### config.mk
export PLATFORM = ihp-sg13g2
export DESIGN_NAME = col_frame_loader_flat
export DESIGN_NICKNAME = d
export VERILOG_FILES = /design/src/rtl/cfg_frame_pkg.sv /design/src/rtl/col_frame_loader_if.sv /design/src/rtl/frame_strobe_gen.sv /design/src/rtl/col_frame_loader.sv /design/src/flat_wrapper.sv
export SDC_FILE = /design/constraint.sdc
export NUM_CORES = 1
export LEC_CHECK = 0
export ABC_AREA = 1
export BUFFER_PORTS_ARGS = -buffer_cell sg13g2_buf_2
export CAP_MARGIN = 10
export CORE_MARGIN = 18
export CORE_UTILIZATION = 55
export DETAILED_ROUTE_END_ITERATION = 12
export PLACE_DENSITY = 0.79
export RECOVER_POWER = 25
export SETUP_SLACK_MARGIN = 0.1
export SKIP_LAST_GASP = 1
export SLEW_MARGIN = 25
export SYNTH_ARGS = -nofsm -noshare
export SYNTH_HDL_FRONTEND = slang
export SYNTH_SLANG_ARGS = --single-unit
### constraint.sdc
create_clock -name CLK -period 1.8 [get_ports CLK]
set_input_delay 0.09 -clock CLK [delete_from_list [all_inputs] [get_ports CLK]]
set_output_delay 0.09 -clock CLK [all_outputs]
set_load 0.02 [all_outputs]
### src/rtl/cfg_frame_pkg.sv
// Shared definitions for the column frame loader.
// Holds the header word layout, the header marker value and the loader
// state encoding used by col_frame_loader and its strobe generator.
package cfg_frame_pkg;

  // Header word layout: [31:28] marker, [27:20] column, [19:15] frame index.
  // Bits [14:0] of a header carry no meaning and are not decoded.
  localparam logic [3:0] HDR_MARKER = 4'hF;
  localparam int HDR_MSB  = 31;
  localparam int HDR_LSB  = 15;
  localparam int HDR_COL_W = 8;
  localparam int HDR_IDX_W = 5;

  typedef struct packed {
    logic [3:0]           marker;
    logic [HDR_COL_W-1:0] col;
    logic [HDR_IDX_W-1:0] idx;
  } hdr_t;

  typedef enum logic [1:0] {
    IDLE,
    DATA,
    STROBE,
    HOLD
  } state_t;

endpackage

### src/rtl/col_frame_loader_if.sv
// Configuration word stream into the column frame loader.
//   in_data  : configuration word (header or row data)
//   in_valid : word valid, driven by the source
//   in_ready : loader can accept a word, driven by the loader
// A word moves when in_valid && in_ready in the same cycle.
interface col_frame_loader_if #(
  parameter int FrameBitsPerRow = 32
);
  logic [FrameBitsPerRow-1:0] in_data;
  logic                       in_valid;
  logic                       in_ready;

  modport master (output in_data, output in_valid, input in_ready);
  modport slave  (input in_data, input in_valid, output in_ready);
endinterface

### src/rtl/frame_strobe_gen.sv
// One-hot frame strobe pulse generator.
// A start pulse latches the frame index; from the next cycle the matching
// strobe bit is high for exactly StrobeWidth cycles. done is high during
// the final strobe cycle so the caller can move on right after it.
//   clk, rst : clock and synchronous active-high reset (cuts a pulse short)
//   start    : begin a pulse train for index
//   index    : frame index, caller guarantees index < MaxFramesPerCol
//   strobe   : one-hot strobe lines
//   done     : last cycle of the pulse train
module frame_strobe_gen
  import cfg_frame_pkg::*;
#(
  parameter int MaxFramesPerCol = 20,
  parameter int StrobeWidth     = 1
) (
  input  logic                       clk,
  input  logic                       rst,
  input  logic                       start,
  input  logic [HDR_IDX_W-1:0]       index,
  output logic [MaxFramesPerCol-1:0] strobe,
  output logic                       done
);

  // StrobeWidth is limited to 1..4, so a 2-bit cycle counter suffices.
  localparam logic [1:0] LastCnt = 2'(StrobeWidth - 1);

  logic                 active_q;
  logic [1:0]           cnt_q;
  logic [HDR_IDX_W-1:0] idx_q;

  always_ff @(posedge clk) begin
    if (rst) begin
      active_q <= 1'b0;
      cnt_q    <= '0;
      idx_q    <= '0;
    end else if (start) begin
      active_q <= 1'b1;
      cnt_q    <= '0;
      idx_q    <= index;
    end else if (active_q) begin
      if (cnt_q == LastCnt) begin
        active_q <= 1'b0;
      end else begin
        cnt_q <= cnt_q + 2'd1;
      end
    end
  end

  assign done   = active_q && (cnt_q == LastCnt);
  assign strobe = active_q ? (MaxFramesPerCol'(1) << idx_q) : '0;

endmodule

### src/rtl/col_frame_loader.sv
// Per-column configuration frame loader.
// Takes a header word followed by NumberOfRows data words, assembles the
// column frame in FrameData and, if the header addressed this column with a
// legal frame index, pulses one FrameStrobe line for StrobeWidth cycles and
// then raises frame_done for one cycle.
//   CLK, RST    : configuration clock, synchronous active-high reset
//   MODE        : 1 = configuration, 0 = operation (loader idle)
//   cfg         : word stream (in_data / in_valid / in_ready)
//   FrameData   : column frame data, row r at [r*FrameBitsPerRow +: FrameBitsPerRow]
//   FrameStrobe : one-hot frame latch pulse
//   frame_done  : one-cycle pulse after each strobed frame
//   err, err_clr: sticky protocol error and its clear
module col_frame_loader
  import cfg_frame_pkg::*;
#(
  parameter int MaxFramesPerCol = 20,
  parameter int FrameBitsPerRow = 32,
  parameter int NumberOfRows    = 16,
  parameter int ColumnIndex     = 0,
  parameter int StrobeWidth     = 1
) (
  input  logic                                    CLK,
  input  logic                                    RST,
  input  logic                                    MODE,
  col_frame_loader_if.slave                       cfg,
  output logic [FrameBitsPerRow*NumberOfRows-1:0] FrameData,
  output logic [MaxFramesPerCol-1:0]              FrameStrobe,
  output logic                                    frame_done,
  output logic                                    err,
  input  logic                                    err_clr
);

  localparam int RowW = (NumberOfRows > 1) ? $clog2(NumberOfRows) : 1;
  localparam logic [RowW-1:0] LastRow = RowW'(NumberOfRows - 1);

  state_t               state_q, state_d;
  logic [RowW-1:0]      row_q;
  logic                 col_match_q;
  logic [HDR_IDX_W-1:0] idx_q;
  logic                 err_q;

  hdr_t hdr;
  logic in_ready;
  logic xfer;
  logic last_row;
  logic idx_ok;
  logic strobe_start;
  logic strobe_done;
  logic err_set;

  assign hdr      = hdr_t'(cfg.in_data[HDR_MSB:HDR_LSB]);
  // Held low during reset so no word is taken in the reset cycle.
  assign in_ready = !RST && MODE && ((state_q == IDLE) || (state_q == DATA));
  assign cfg.in_ready = in_ready;
  assign xfer     = cfg.in_valid && in_ready;
  assign last_row = (row_q == LastRow);
  assign idx_ok   = 32'(idx_q) < MaxFramesPerCol;

  always_ff @(posedge CLK) begin
    if (RST) begin
      state_q <= IDLE;
    end else begin
      state_q <= state_d;
    end
  end

  // Leaving DATA on its last word: a matched legal frame strobes, a matched
  // out-of-range index is an error, and a frame for another column is
  // simply finished. Dropping MODE in DATA abandons the partial frame.
  always_comb begin
    state_d      = state_q;
    strobe_start = 1'b0;
    err_set      = 1'b0;
    case (state_q)
      IDLE: begin
        if (xfer) begin
          if (hdr.marker == HDR_MARKER) begin
            state_d = DATA;
          end else begin
            err_set = 1'b1;
          end
        end
      end
      DATA: begin
        if (!MODE) begin
          state_d = IDLE;
        end else if (xfer && last_row) begin
          if (col_match_q && idx_ok) begin
            state_d      = STROBE;
            strobe_start = 1'b1;
          end else begin
            state_d = IDLE;
            err_set = col_match_q;
          end
        end
      end
      STROBE: begin
        if (strobe_done) begin
          state_d = HOLD;
        end
      end
      HOLD: begin
        state_d = IDLE;
      end
      default: begin
        state_d = IDLE;
      end
    endcase
  end

  // Header capture, row writes and the sticky error flag. Rows are written
  // only in DATA, so FrameData cannot change while a strobe is active.
  always_ff @(posedge CLK) begin
    if (RST) begin
      row_q       <= '0;
      col_match_q <= 1'b0;
      idx_q       <= '0;
      err_q       <= 1'b0;
      FrameData   <= '0;
    end else begin
      if ((state_q == IDLE) && xfer && (hdr.marker == HDR_MARKER)) begin
        row_q       <= '0;
        col_match_q <= (hdr.col == HDR_COL_W'(ColumnIndex));
        idx_q       <= hdr.idx;
      end
      if ((state_q == DATA) && xfer) begin
        if (col_match_q) begin
          for (int r = 0; r < NumberOfRows; r++) begin
            if (row_q == RowW'(r)) begin
              FrameData[r*FrameBitsPerRow +: FrameBitsPerRow] <= cfg.in_data;
            end
          end
        end
        if (!last_row) begin
          row_q <= row_q + 1'b1;
        end
      end
      if (err_set) begin
        err_q <= 1'b1;
      end else if (err_clr) begin
        err_q <= 1'b0;
      end
    end
  end

  frame_strobe_gen #(
    .MaxFramesPerCol(MaxFramesPerCol),
    .StrobeWidth    (StrobeWidth)
  ) u_strobe_gen (
    .clk   (CLK),
    .rst   (RST),
    .start (strobe_start),
    .index (idx_q),
    .strobe(FrameStrobe),
    .done  (strobe_done)
  );

  assign frame_done = (state_q == HOLD);
  assign err        = err_q;

endmodule

### src/flat_wrapper.sv
// flat-port wrapper written by rule: the top's interface ports become plain ports
module col_frame_loader_flat import cfg_frame_pkg::*;
#(
  parameter int MaxFramesPerCol = 20,
  parameter int FrameBitsPerRow = 32,
  parameter int NumberOfRows    = 16,
  parameter int ColumnIndex     = 0,
  parameter int StrobeWidth     = 1
)
  (CLK, RST, MODE, FrameData, FrameStrobe, frame_done, err, err_clr, cfg_in_data, cfg_in_valid, cfg_in_ready);
  col_frame_loader_if #(.FrameBitsPerRow(FrameBitsPerRow)) cfg_i ();
  input  logic CLK;
  input  logic RST;
  input  logic MODE;
  output logic [FrameBitsPerRow*NumberOfRows-1:0] FrameData;
  output logic [MaxFramesPerCol-1:0] FrameStrobe;
  output logic frame_done;
  output logic err;
  input  logic err_clr;
  input wire logic [$bits(cfg_i.in_data)-1:0] cfg_in_data;
  input wire logic [$bits(cfg_i.in_valid)-1:0] cfg_in_valid;
  output wire logic [$bits(cfg_i.in_ready)-1:0] cfg_in_ready;
  assign cfg_i.in_data = cfg_in_data;
  assign cfg_i.in_valid = cfg_in_valid;
  assign cfg_in_ready = cfg_i.in_ready;
  col_frame_loader #(.MaxFramesPerCol(MaxFramesPerCol), .FrameBitsPerRow(FrameBitsPerRow), .NumberOfRows(NumberOfRows), .ColumnIndex(ColumnIndex), .StrobeWidth(StrobeWidth)) u_core (.CLK(CLK), .RST(RST), .MODE(MODE), .cfg(cfg_i), .FrameData(FrameData), .FrameStrobe(FrameStrobe), .frame_done(frame_done), .err(err), .err_clr(err_clr));
endmodule
==> results of run 1 <==
==> worst max-delay path by stage <==
stage | from | endpoint | slack, ns | depth (start not counted)
detailed placement | u_core.state_q[0] | u_core.FrameData[457] | 0.06 | 11
global placement | u_core.state_q[0] | u_core.FrameData[220] | 0.17 | 10
floorplan | u_core.state_q[0] | u_core.FrameData[161] | 0.68 | 10
finish | u_core.state_q[1] | u_core.FrameData[5] | 0.16 | 10
global route | u_core.state_q[1] | u_core.FrameData[431] | 0.1 | 11
CTS | u_core.state_q[0] | u_core.FrameData[215] | 0.10 | 10
==> cell type report <==
cell class	count	area, um^2
clock buffer	98	4420
fill	4229	25500
sequential	533	26100
multi-input combinational	2161	18600
timing repair buffer	1039	8780
inverter	62	339
tie	533	3870
==> per-layer routing <==
metal,up-vias,part of all wire,wire length (um),global-route usage
Metal5,-,0.00025,34,0
Metal4,6,0.072,9700,0.0120
Metal3,1028,0.44,59900,0.244
Metal2,11300,0.49,65700,0.380
Metal1,12200,-,-,-
==> cells by family after synthesis <==
logic type	after synthesis	share of synthesized area
and+or+nand+nor	2137	0.377
buffers and inverters	347	0.0811
AOI/OAI and AO/OA	22	0.00410
DFF	533	0.537
xor gates and xnor gates	2	0.000597
other	1	0.000149
==> critical path, cell delays in order (launching register included) <==
cell,delay (ns)
dfrbpq_1,0.21
nor2_2,0.08
nand4_1,0.12
buf_4,0.14
nor3_2,0.24
buf_8,0.16
buf_2,0.11
buf_1,0.18
nand3_1,0.14
nand2_1,0.09
nor2b_1,0.05
==> cells in the mapped netlist <==
master    instances  area [um^2]
nand2_2           4         43.5
nand4_1           2         21.8
buf_8            64         1510
dfrbpq_1        533        26100
buf_1           125          907
inv_1            61          332
a21oi_1          12          109
buf_2            37          336
nor2b_1         484         4390
o21ai_1          10         90.7
tiehi             1         7.26
inv_2             1         7.26
and2_1            1         9.07
nor2_2            2         21.8
nor4_1           10          109
nor3_1           38          345
nand3_1         500         4540
nand2_1         515         3740
buf_4            59          856
nand2b_1        482         4370
xor2_1            2         29.0
nor2_1           93          675
nor3_2            6         98.0
==> power breakdown <==
part | switching, mW | internal, mW
sequential | 0.000872 | 16.1
clock | 3.76 | 7.86
combinational | 0.627 | 0.209
total | 4.39 | 24.1
==> flip-flops by register name (all words and copies together), names as in the netlist <==
| register | count |
|---|---|
| u_core.err | 1 |
| u_core.u_strobe_gen.active_q | 1 |
| u_core.idx_q | 5 |
| u_core.col_match_q | 1 |
| u_core.row_q | 4 |
| u_core.FrameData | 512 |
| u_core.state_q | 2 |
| u_core.u_strobe_gen.cnt_q | 2 |
| u_core.u_strobe_gen.idx_q | 5 |
==> per-stage QoR <==
step / hold WS [ns] / instance area, um^2 / cells / power, mW
2_1_floorplan: 0.208 / 52500 / 3574 / 16.6
3_3_place_gp: 0.280 / 57500 / 4289 / 16.9
3_5_place_dp: 0.282 / 57600 / 4290 / 16.9
4_1_cts: 0.0189 / 62500 / 4420 / 28.5
5_1_grt: 0.0419 / 62100 / 4426 / 29.0
6_report: 0.0689 / 62100 / 4426 / 28.5
==> repair_timing <==
item / in CTS / in global routing
endpoints found under the hold margin: 35 / 0
setup buffers: 0 / 6
endpoints found under the setup margin: 12 / 208
gates resized for setup: 2 / 17
pin swaps: 0 / 2
hold buffers: 32 / 0
==> results.ini, run 1 <==
[cts]
clk-insertion-delay-late_ns=0.33
path_clk_slew_ns=0.02
cts_buffers=84
cts_root_buf=buf_16
cts_buffer_depth=3
clock_sinks=533
cts_tree=done
h-tree-depth=4

[global_routing]
grt_max_degree=17
grt_pass1_vias=23900
grt_pass1_wl_um=193000
gr-usage-all-layers=0.155
overflow=0
grt_antenna_before_repair=0

[worst_hold_path]
hold_path.class=in -> reg
whs_path_depth=5
hold_end=u_core.err
hp-start=err_clr

[die]
io_pins=572
chipWidth_um=333
taps=0
dieHeight_um=333
num_rows=78
dieArea_mm2=0.111
start_util=0.555
core_area_mm2=0.0876

[run]
maxCapViolCount=0

[synth]
synth_seq_cells=533
ys_types=23
syn-cell-area_mm2=0.0487
yosys_warnings=1
synth_cells=3042
syn_area_per_cell_um2=16.0
ys_seq_area_frac=0.537

[setup_path]
endpoint_kind=register
reg2reg_to=u_core.FrameData[5]
reg2reg_slack_ns=0.16
crit_path_start_kind=register
crit_type=reg -> reg
rr_startpoint=u_core.state_q[1]
r2r_cells=10
cp_max_fo=8
cp.arrival_ns=1.86
required_ns=2.02

[routing]
wl_um=135000
drc=0
drt-wirelength-per-cell_um=30.6
drtPass1Iterations=5
vias=24500
viasPerCell=5.54
drtAntennaViolNets=0
drt-initial-drc-count=1855

[layout]
layout_commonest_cell=buf_1
drive_gt1_frac=0.114
final_cell_mix=buf_1 (620), tiehi (533), dfrbpq_1 (532), nand2_1 (511), nand3_1 (500)
syn_to_final_growth_pct=27.7
n_antenna_cell=0
finalNetCount=4451
utilization=0.709

[place]
gp_congestion=0.587
dp_hpwl_um=105000
dpl_worst_slack_ns=0.0645
io_buffers=571

[sta]
drv_fanout=1
finClkSkew_ns=0.00670
finalSetupTns_ns=0
finalMaxSlewViolations=0
fmax_ghz=0.610
period_needed_ns=1.64
timing_hold_violations_final=0
worst_pin_slew_ns=0.527
setup_viol=0
relSlewSlack=0.790
final.setup.worst_slack_ns=0.160
post-route-period-util=0.911
rsz0062_at_grt=false

[run_status]
status=finished with violations
failed_checks=max-fanout violations

[power_and_ir_drop]
irDropWorstVdd_v=0.0137
power.density_cell_area_mw_per_mm2=459
leakage_nw=1990

No activity file was read; power rests on OpenSTA's default activity.
==> inputs of run 2 (changes only) <==
ABC_AREA = unset   (was 1)
CAP_MARGIN = unset   (was 10)
PLACE_DENSITY = 0.8   (was 0.79)
==> run 2 against run 1 <==
  * The flow still finishes with violations (max-fanout violations)
  * First-iteration DRC count decreased by 40%
  * Worst hold slack got worse by 0.027 ns
  * Core utilization decreased by 0.27 points
  * Count of clock-buffer cells in the layout stayed put
  * Cell area fell by 8.1%
  * Routed wire length shrank 18%
  * Via count fell by 24%
  * Largest cell class unchanged
  * Largest power group unchanged
  * Highest routed layer unchanged
==> results.ini, run 2 <==
[run_status]
failed_checks=max-fanout violations
status=finished with violations

[synth]
synth_seq_cells=533
synth_top_area_share=0.583
synth_most_common_cell=dfrbpq_1
syn-cell-area_mm2=0.0448
synth_compound_area_frac=0.0315
yosys_warnings=1
yosys-top-cells-area=dfrbpq_1 (58%), mux2_1 (16%), nor2b_1 (8.4%), nand2_1 (4.4%), buf_16 (2.9%)
ys.flop_type=dfrbpq_1
syn_area_per_cell_um2=21.2
synthMuxAreaShare=0.156
synthSimpleGateAreaFrac=0.152
synth_common_cells=dfrbpq_1 (533), nor2b_1 (416), mux2_1 (385), nand2_1 (273), a21oi_1 (143)
synth_cells=2115
synth_xor_area_frac=0.000324
synth_comb_area_leader=multiplexers
synth_area_leader_cell=dfrbpq_1
ys_types=30
ys_seq_area_frac=0.583

[power_and_ir_drop]
leakage_nw=1880
power_frac_comb=0.021
fin_total_pwr_mw=28.2
irDropWorstVdd_v=0.00947
internal_power_mw=24.0
clkPwrFrac=0.410
power.switching_mw=4.18
power.density_cell_area_mw_per_mm2=494
p_seq_frac=0.569
sw_frac_of_total=0.148

[sta]
fmax_ghz=0.612
relSlewSlack=0.809
drv_fanout=1
period_needed_ns=1.63
post-route-period-util=0.908
worst_pin_slew_ns=0.478
finalSetupTns_ns=0
finClkSkew_ns=0.00945
timing_hold_violations_final=0
setup_viol=0
finalMaxSlewViolations=0
rsz0062_at_grt=false

[setup_path]
cpMostUsedCell=buf_1
cp.arrival_ns=1.83
crit_type=in -> reg
r2r_cells=7
crit_path_start_kind=input port
startpoint=MODE
required_ns=1.99
reg2reg_to=u_core.FrameData[488]
reg2reg_slack_ns=0.18
endpoint=u_core.FrameData[488]
crit_cells=9
crit_chain=dlygate4sd3_1 -> buf_2 -> nand3b_1 -> buf_1 -> nor4_2 -> buf_1 -> buf_1 -> nand2_1 -> a21oi_1
slowest_stage=dlygate4sd3_1
path_buf_inv=5
crit_path_max_incr_delay_ns=0.37
cp_max_fo=8
rr_startpoint=u_core.state_q[1]
crit_family=buffers and inverters
endpoint_kind=register

[global_routing]
metal2_usage=0.328
busiest_layer=Metal2
grt_antenna_before_repair=0
metal4_usage=0.00779
gr-usage-metal3=0.223
grt_max_degree=17
overflow=0
gr-usage-all-layers=0.137
grt_pass1_vias=19600
grt_pass1_wl_um=161000

[cts]
clock_sinks=533
clk-insertion-delay-late_ns=0.33
cts_root_buf=buf_16
h-tree-depth=4
path_clk_slew_ns=0.02
cts_tree=done
cts_buffer_depth=3
cts_buffers=84

[place]
post-place-cells=3255
gp_congestion=0.612
dp_hpwl_um=87700
io_buffers=571

[die]
taps=0
io_pins=572
chipWidth_um=321
start_util=0.555
core_area_mm2=0.0808
dieHeight_um=321
num_rows=75
dieArea_mm2=0.103

[routing]
drc=0
wl_um=111000
vias=18600
viasPerCell=5.49
drtAntennaViolNets=0
drt-initial-drc-count=1109
drt-wirelength-per-cell_um=32.8
drtPass1Iterations=5

[layout]
final_cell_mix=dfrbpq_1 (533), tiehi (533), buf_1 (495), nor2b_1 (416), mux2_1 (385)
n_antenna_cell=0
top_register=u_core.FrameData
syn_to_final_growth_pct=27.4
largest_reg_flops=512
finalNetCount=3403
utilization=0.706
fin_cells=3378
drive_gt1_frac=0.138
reg_top3=u_core.FrameData x512, u_core.idx_q x5, u_core.u_strobe_gen.idx_q x5

[worst_hold_path]
hold_path.class=in -> reg

[run]
maxCapViolCount=0

[run 2: repair_timing]
| item | CTS | global route |
|---|---|---|
| hold buffers | 22 | 0 |
| gates resized for setup | 0 | 2 |
| hold endpoints to repair | 53 | 0 |
| setup buffers | 0 | 3 |
| setup endpoints to repair | 0 | 110 |
[run 2: logic make-up after synthesis]
| family | count (synthesis) |
|---|---|
| AO/OA/AOI/OAI | 154 |
| flip-flops | 533 |
| buffers and inverters | 248 |
| other | 1 |
| XOR/XNOR | 1 |
| multiplexers | 385 |
| AND/OR/NAND/NOR | 793 |
[run 2: area by class of cell]
type | count | area, um^2
clock buffer | 98 | 4420
fill | 3537 | 23700
inverter | 7 | 38.1
multi-input combinational | 1333 | 15200
sequential | 533 | 26100
tie | 533 | 3870
timing repair buffer | 874 | 7440
[run 2: per-layer routing]
| metal | wire length, um | up-vias |
|---|---|---|
| Metal5 | 41 | - |
| Metal4 | 3990 | 4 |
| Metal3 | 50400 | 455 |
| Metal2 | 56300 | 8769 |
| Metal1 | - | 9333 |
[run 2: worst min path at each step]
stage	start	cells past startpoint	to	slack, ns
after floorplan	err_clr	1	u_core.err	0.17
after global placement	err_clr	2	u_core.err	0.25
after detailed placement	err_clr	2	u_core.err	0.25
after CTS	cfg_in_data[0]	3	u_core.FrameData[352]	0.0007
after global routing	cfg_in_data[8]	3	u_core.FrameData[232]	0.004
final	cfg_in_data[8]	3	u_core.FrameData[232]	0.04
[run 2: worst min-delay path, delay by kind of cell]
kind	cells	cell delay, ns
AND/OR/NAND/NOR	1	0.06
buffers and inverters	1	0.13
AO/OA/AOI/OAI	1	0.05
[run 2: power groups by stage]
stage	sequential [mW]	clock, mW	combinational (mW)
after floorplan	16.2	0	0.325
after global placement	16.2	0	0.517
after detailed placement	16.2	0	0.524
after CTS	16.1	11.6	0.556
after global routing	16.0	12.0	0.654
final	16.1	11.6	0.585
[run 2: per-stage QoR]
| step | worst slack, ns | hold slack, ns | cell area (um^2) |
|---|---|---|---|
| after floorplan | 0.606 | 0.171 | 48700 |
| after global placement | 0.219 | 0.248 | 52800 |
| after detailed placement | 0.207 | 0.247 | 52800 |
| after CTS | 0.176 | 0.000695 | 57500 |
| after global routing | 0.104 | 0.00408 | 57100 |
| final | 0.165 | 0.0424 | 57100 |
==> inputs of run 3 (changes only) <==
CORE_UTILIZATION = 58   (was 55)
PLACE_DENSITY = 0.84   (was 0.8)
==> run 3 against run 2 <==
  * Clock skew shrank 0.00064 ns
  * Sequential share of layout area about the same
  * First-iteration DRC count grew 8.7%
  * Via count up 1.6%
  * The flow still finishes with violations (max-fanout violations)
  * Critical path type is now reg -> reg
==> results.ini, run 3 (synthesis results as in run 2) <==
[sta]
setup_viol=0
post-route-period-util=0.912
whs_ns=0.0332
final.setup.worst_slack_ns=0.158
rsz0062_at_grt=false
worst_pin_slew_ns=0.418
drv_fanout=1
period_needed_ns=1.64
finalSetupTns_ns=0
finalMaxSlewViolations=0
relSlewSlack=0.833
fmax_ghz=0.609
finClkSkew_ns=0.00880
timing_hold_violations_final=0

[place]
gp_congestion=0.610
post-place-cells=3249
dpl_worst_slack_ns=0.169
placed_cell_area_mm2=0.0527
dp_hpwl_um=86900
io_buffers=571

[setup_path]
endpoint_kind=register
required_ns=2.00
cp.arrival_ns=1.84
reg2reg_slack_ns=0.16
cp_max_fo=8
crit_family=simple AND/OR/NAND/NOR gates
cpMostUsedCell=buf_1
crit_path_start_kind=register
path_buf_inv=4
r2r_cells=8
crit_path_max_incr_delay_ns=0.32
crit_type=reg -> reg
crit_chain=nand3b_1 -> buf_1 -> or4_1 -> buf_4 -> buf_1 -> buf_1 -> nand2_1 -> a21oi_1
crit_cells=8
slowest_stage=or4_1

[global_routing]
grt_pass1_wl_um=161000
grt_antenna_before_repair=0
gr-usage-all-layers=0.144
grt_max_degree=17
overflow=0
grt_pass1_vias=19300

[die]
num_rows=73
dieHeight_um=314
start_util=0.585
taps=0
dieArea_mm2=0.0986
io_pins=572
chipWidth_um=314
core_area_mm2=0.0766

[cts]
cts_root_buf=buf_16
h-tree-depth=4
cts_tree=done
cts_buffers=84
clock_sinks=533
clk-insertion-delay-late_ns=0.33
path_clk_slew_ns=0.02
cts_buffer_depth=3

[power_and_ir_drop]
irDropWorstVdd_v=0.0139
fin_total_pwr_mw=28.2
leakage_nw=1640
power.density_cell_area_mw_per_mm2=495

[layout]
n_antenna_cell=0
top_register=u_core.FrameData
utilization=0.745
final_cell_mix=dfrbpq_1 (533), tiehi (533), buf_1 (495), nor2b_1 (416), mux2_1 (385)
largest_reg_flops=512
syn_to_final_growth_pct=27.3
fin_area_mm2=0.0571
filler_cell_count=3096
drive_gt1_frac=0.139
reg_top3=u_core.FrameData x512, u_core.idx_q x5, u_core.u_strobe_gen.idx_q x5
fin_cells=3371
finalNetCount=3396

[routing]
viasPerCell=5.60
wl_um=111000
drc=0
vias=18900
drt-initial-drc-count=1205
drtPass1Iterations=5
drt-wirelength-per-cell_um=33.1
drtAntennaViolNets=0

[run_status]
status=finished with violations
failed_checks=max-fanout violations

[run]
maxCapViolCount=0

[worst_hold_path]
whs_path_depth=2
hold_path.class=in -> reg

## run 3: changes by cell type in the layout (fill, tap and decap cells not counted), sizes merged
cell	delta
dlygate4sd3	-3
buf	-4
## run 3: metal layers
layer | routed length (um) | global-route usage | vias to the layer above
Metal2 | 56800 | 0.350 | 8948
Metal3 | 50300 | 0.233 | 582
Metal4 | 4290 | 0.00367 | 8
Metal1 | - | - | 9327
Metal5 | 44 | 0 | -
## run 3: cell type report
class / instances / area (um^2) / area share
Sequential cell: 533 / 26100 / 0.458
Timing Repair Buffer: 867 / 7380 / 0.129
Clock buffer: 98 / 4420 / 0.0775
Inverter: 7 / 38.1 / 0.000668
Tie cell: 533 / 3870 / 0.0678
Multi-Input combinational cell: 1333 / 15200 / 0.267
## run 3: final timing paths
path                         startpoint               endpoint
hold / removal           cfg_in_data[0]  u_core.FrameData[192]
hold reg to reg   u_core.FrameData[240]  u_core.FrameData[240]
setup / recovery      u_core.state_q[1]  u_core.FrameData[483]
setup reg to reg      u_core.state_q[1]  u_core.FrameData[483]
## run 3: where the power goes
part	internal (mW)	switching, mW	total, mW
Clock	7.85	3.73	11.6
Combinational	0.110	0.475	0.586
Sequential	16.1	0.000937	16.1
## run 3: what timing repair did
action,4_1_cts,5_1_grt
hold buffers,19,0
gates resized for setup,0,9
setup buffers,0,5
hold endpoints to repair,43,0
endpoints found under the setup margin,0,130
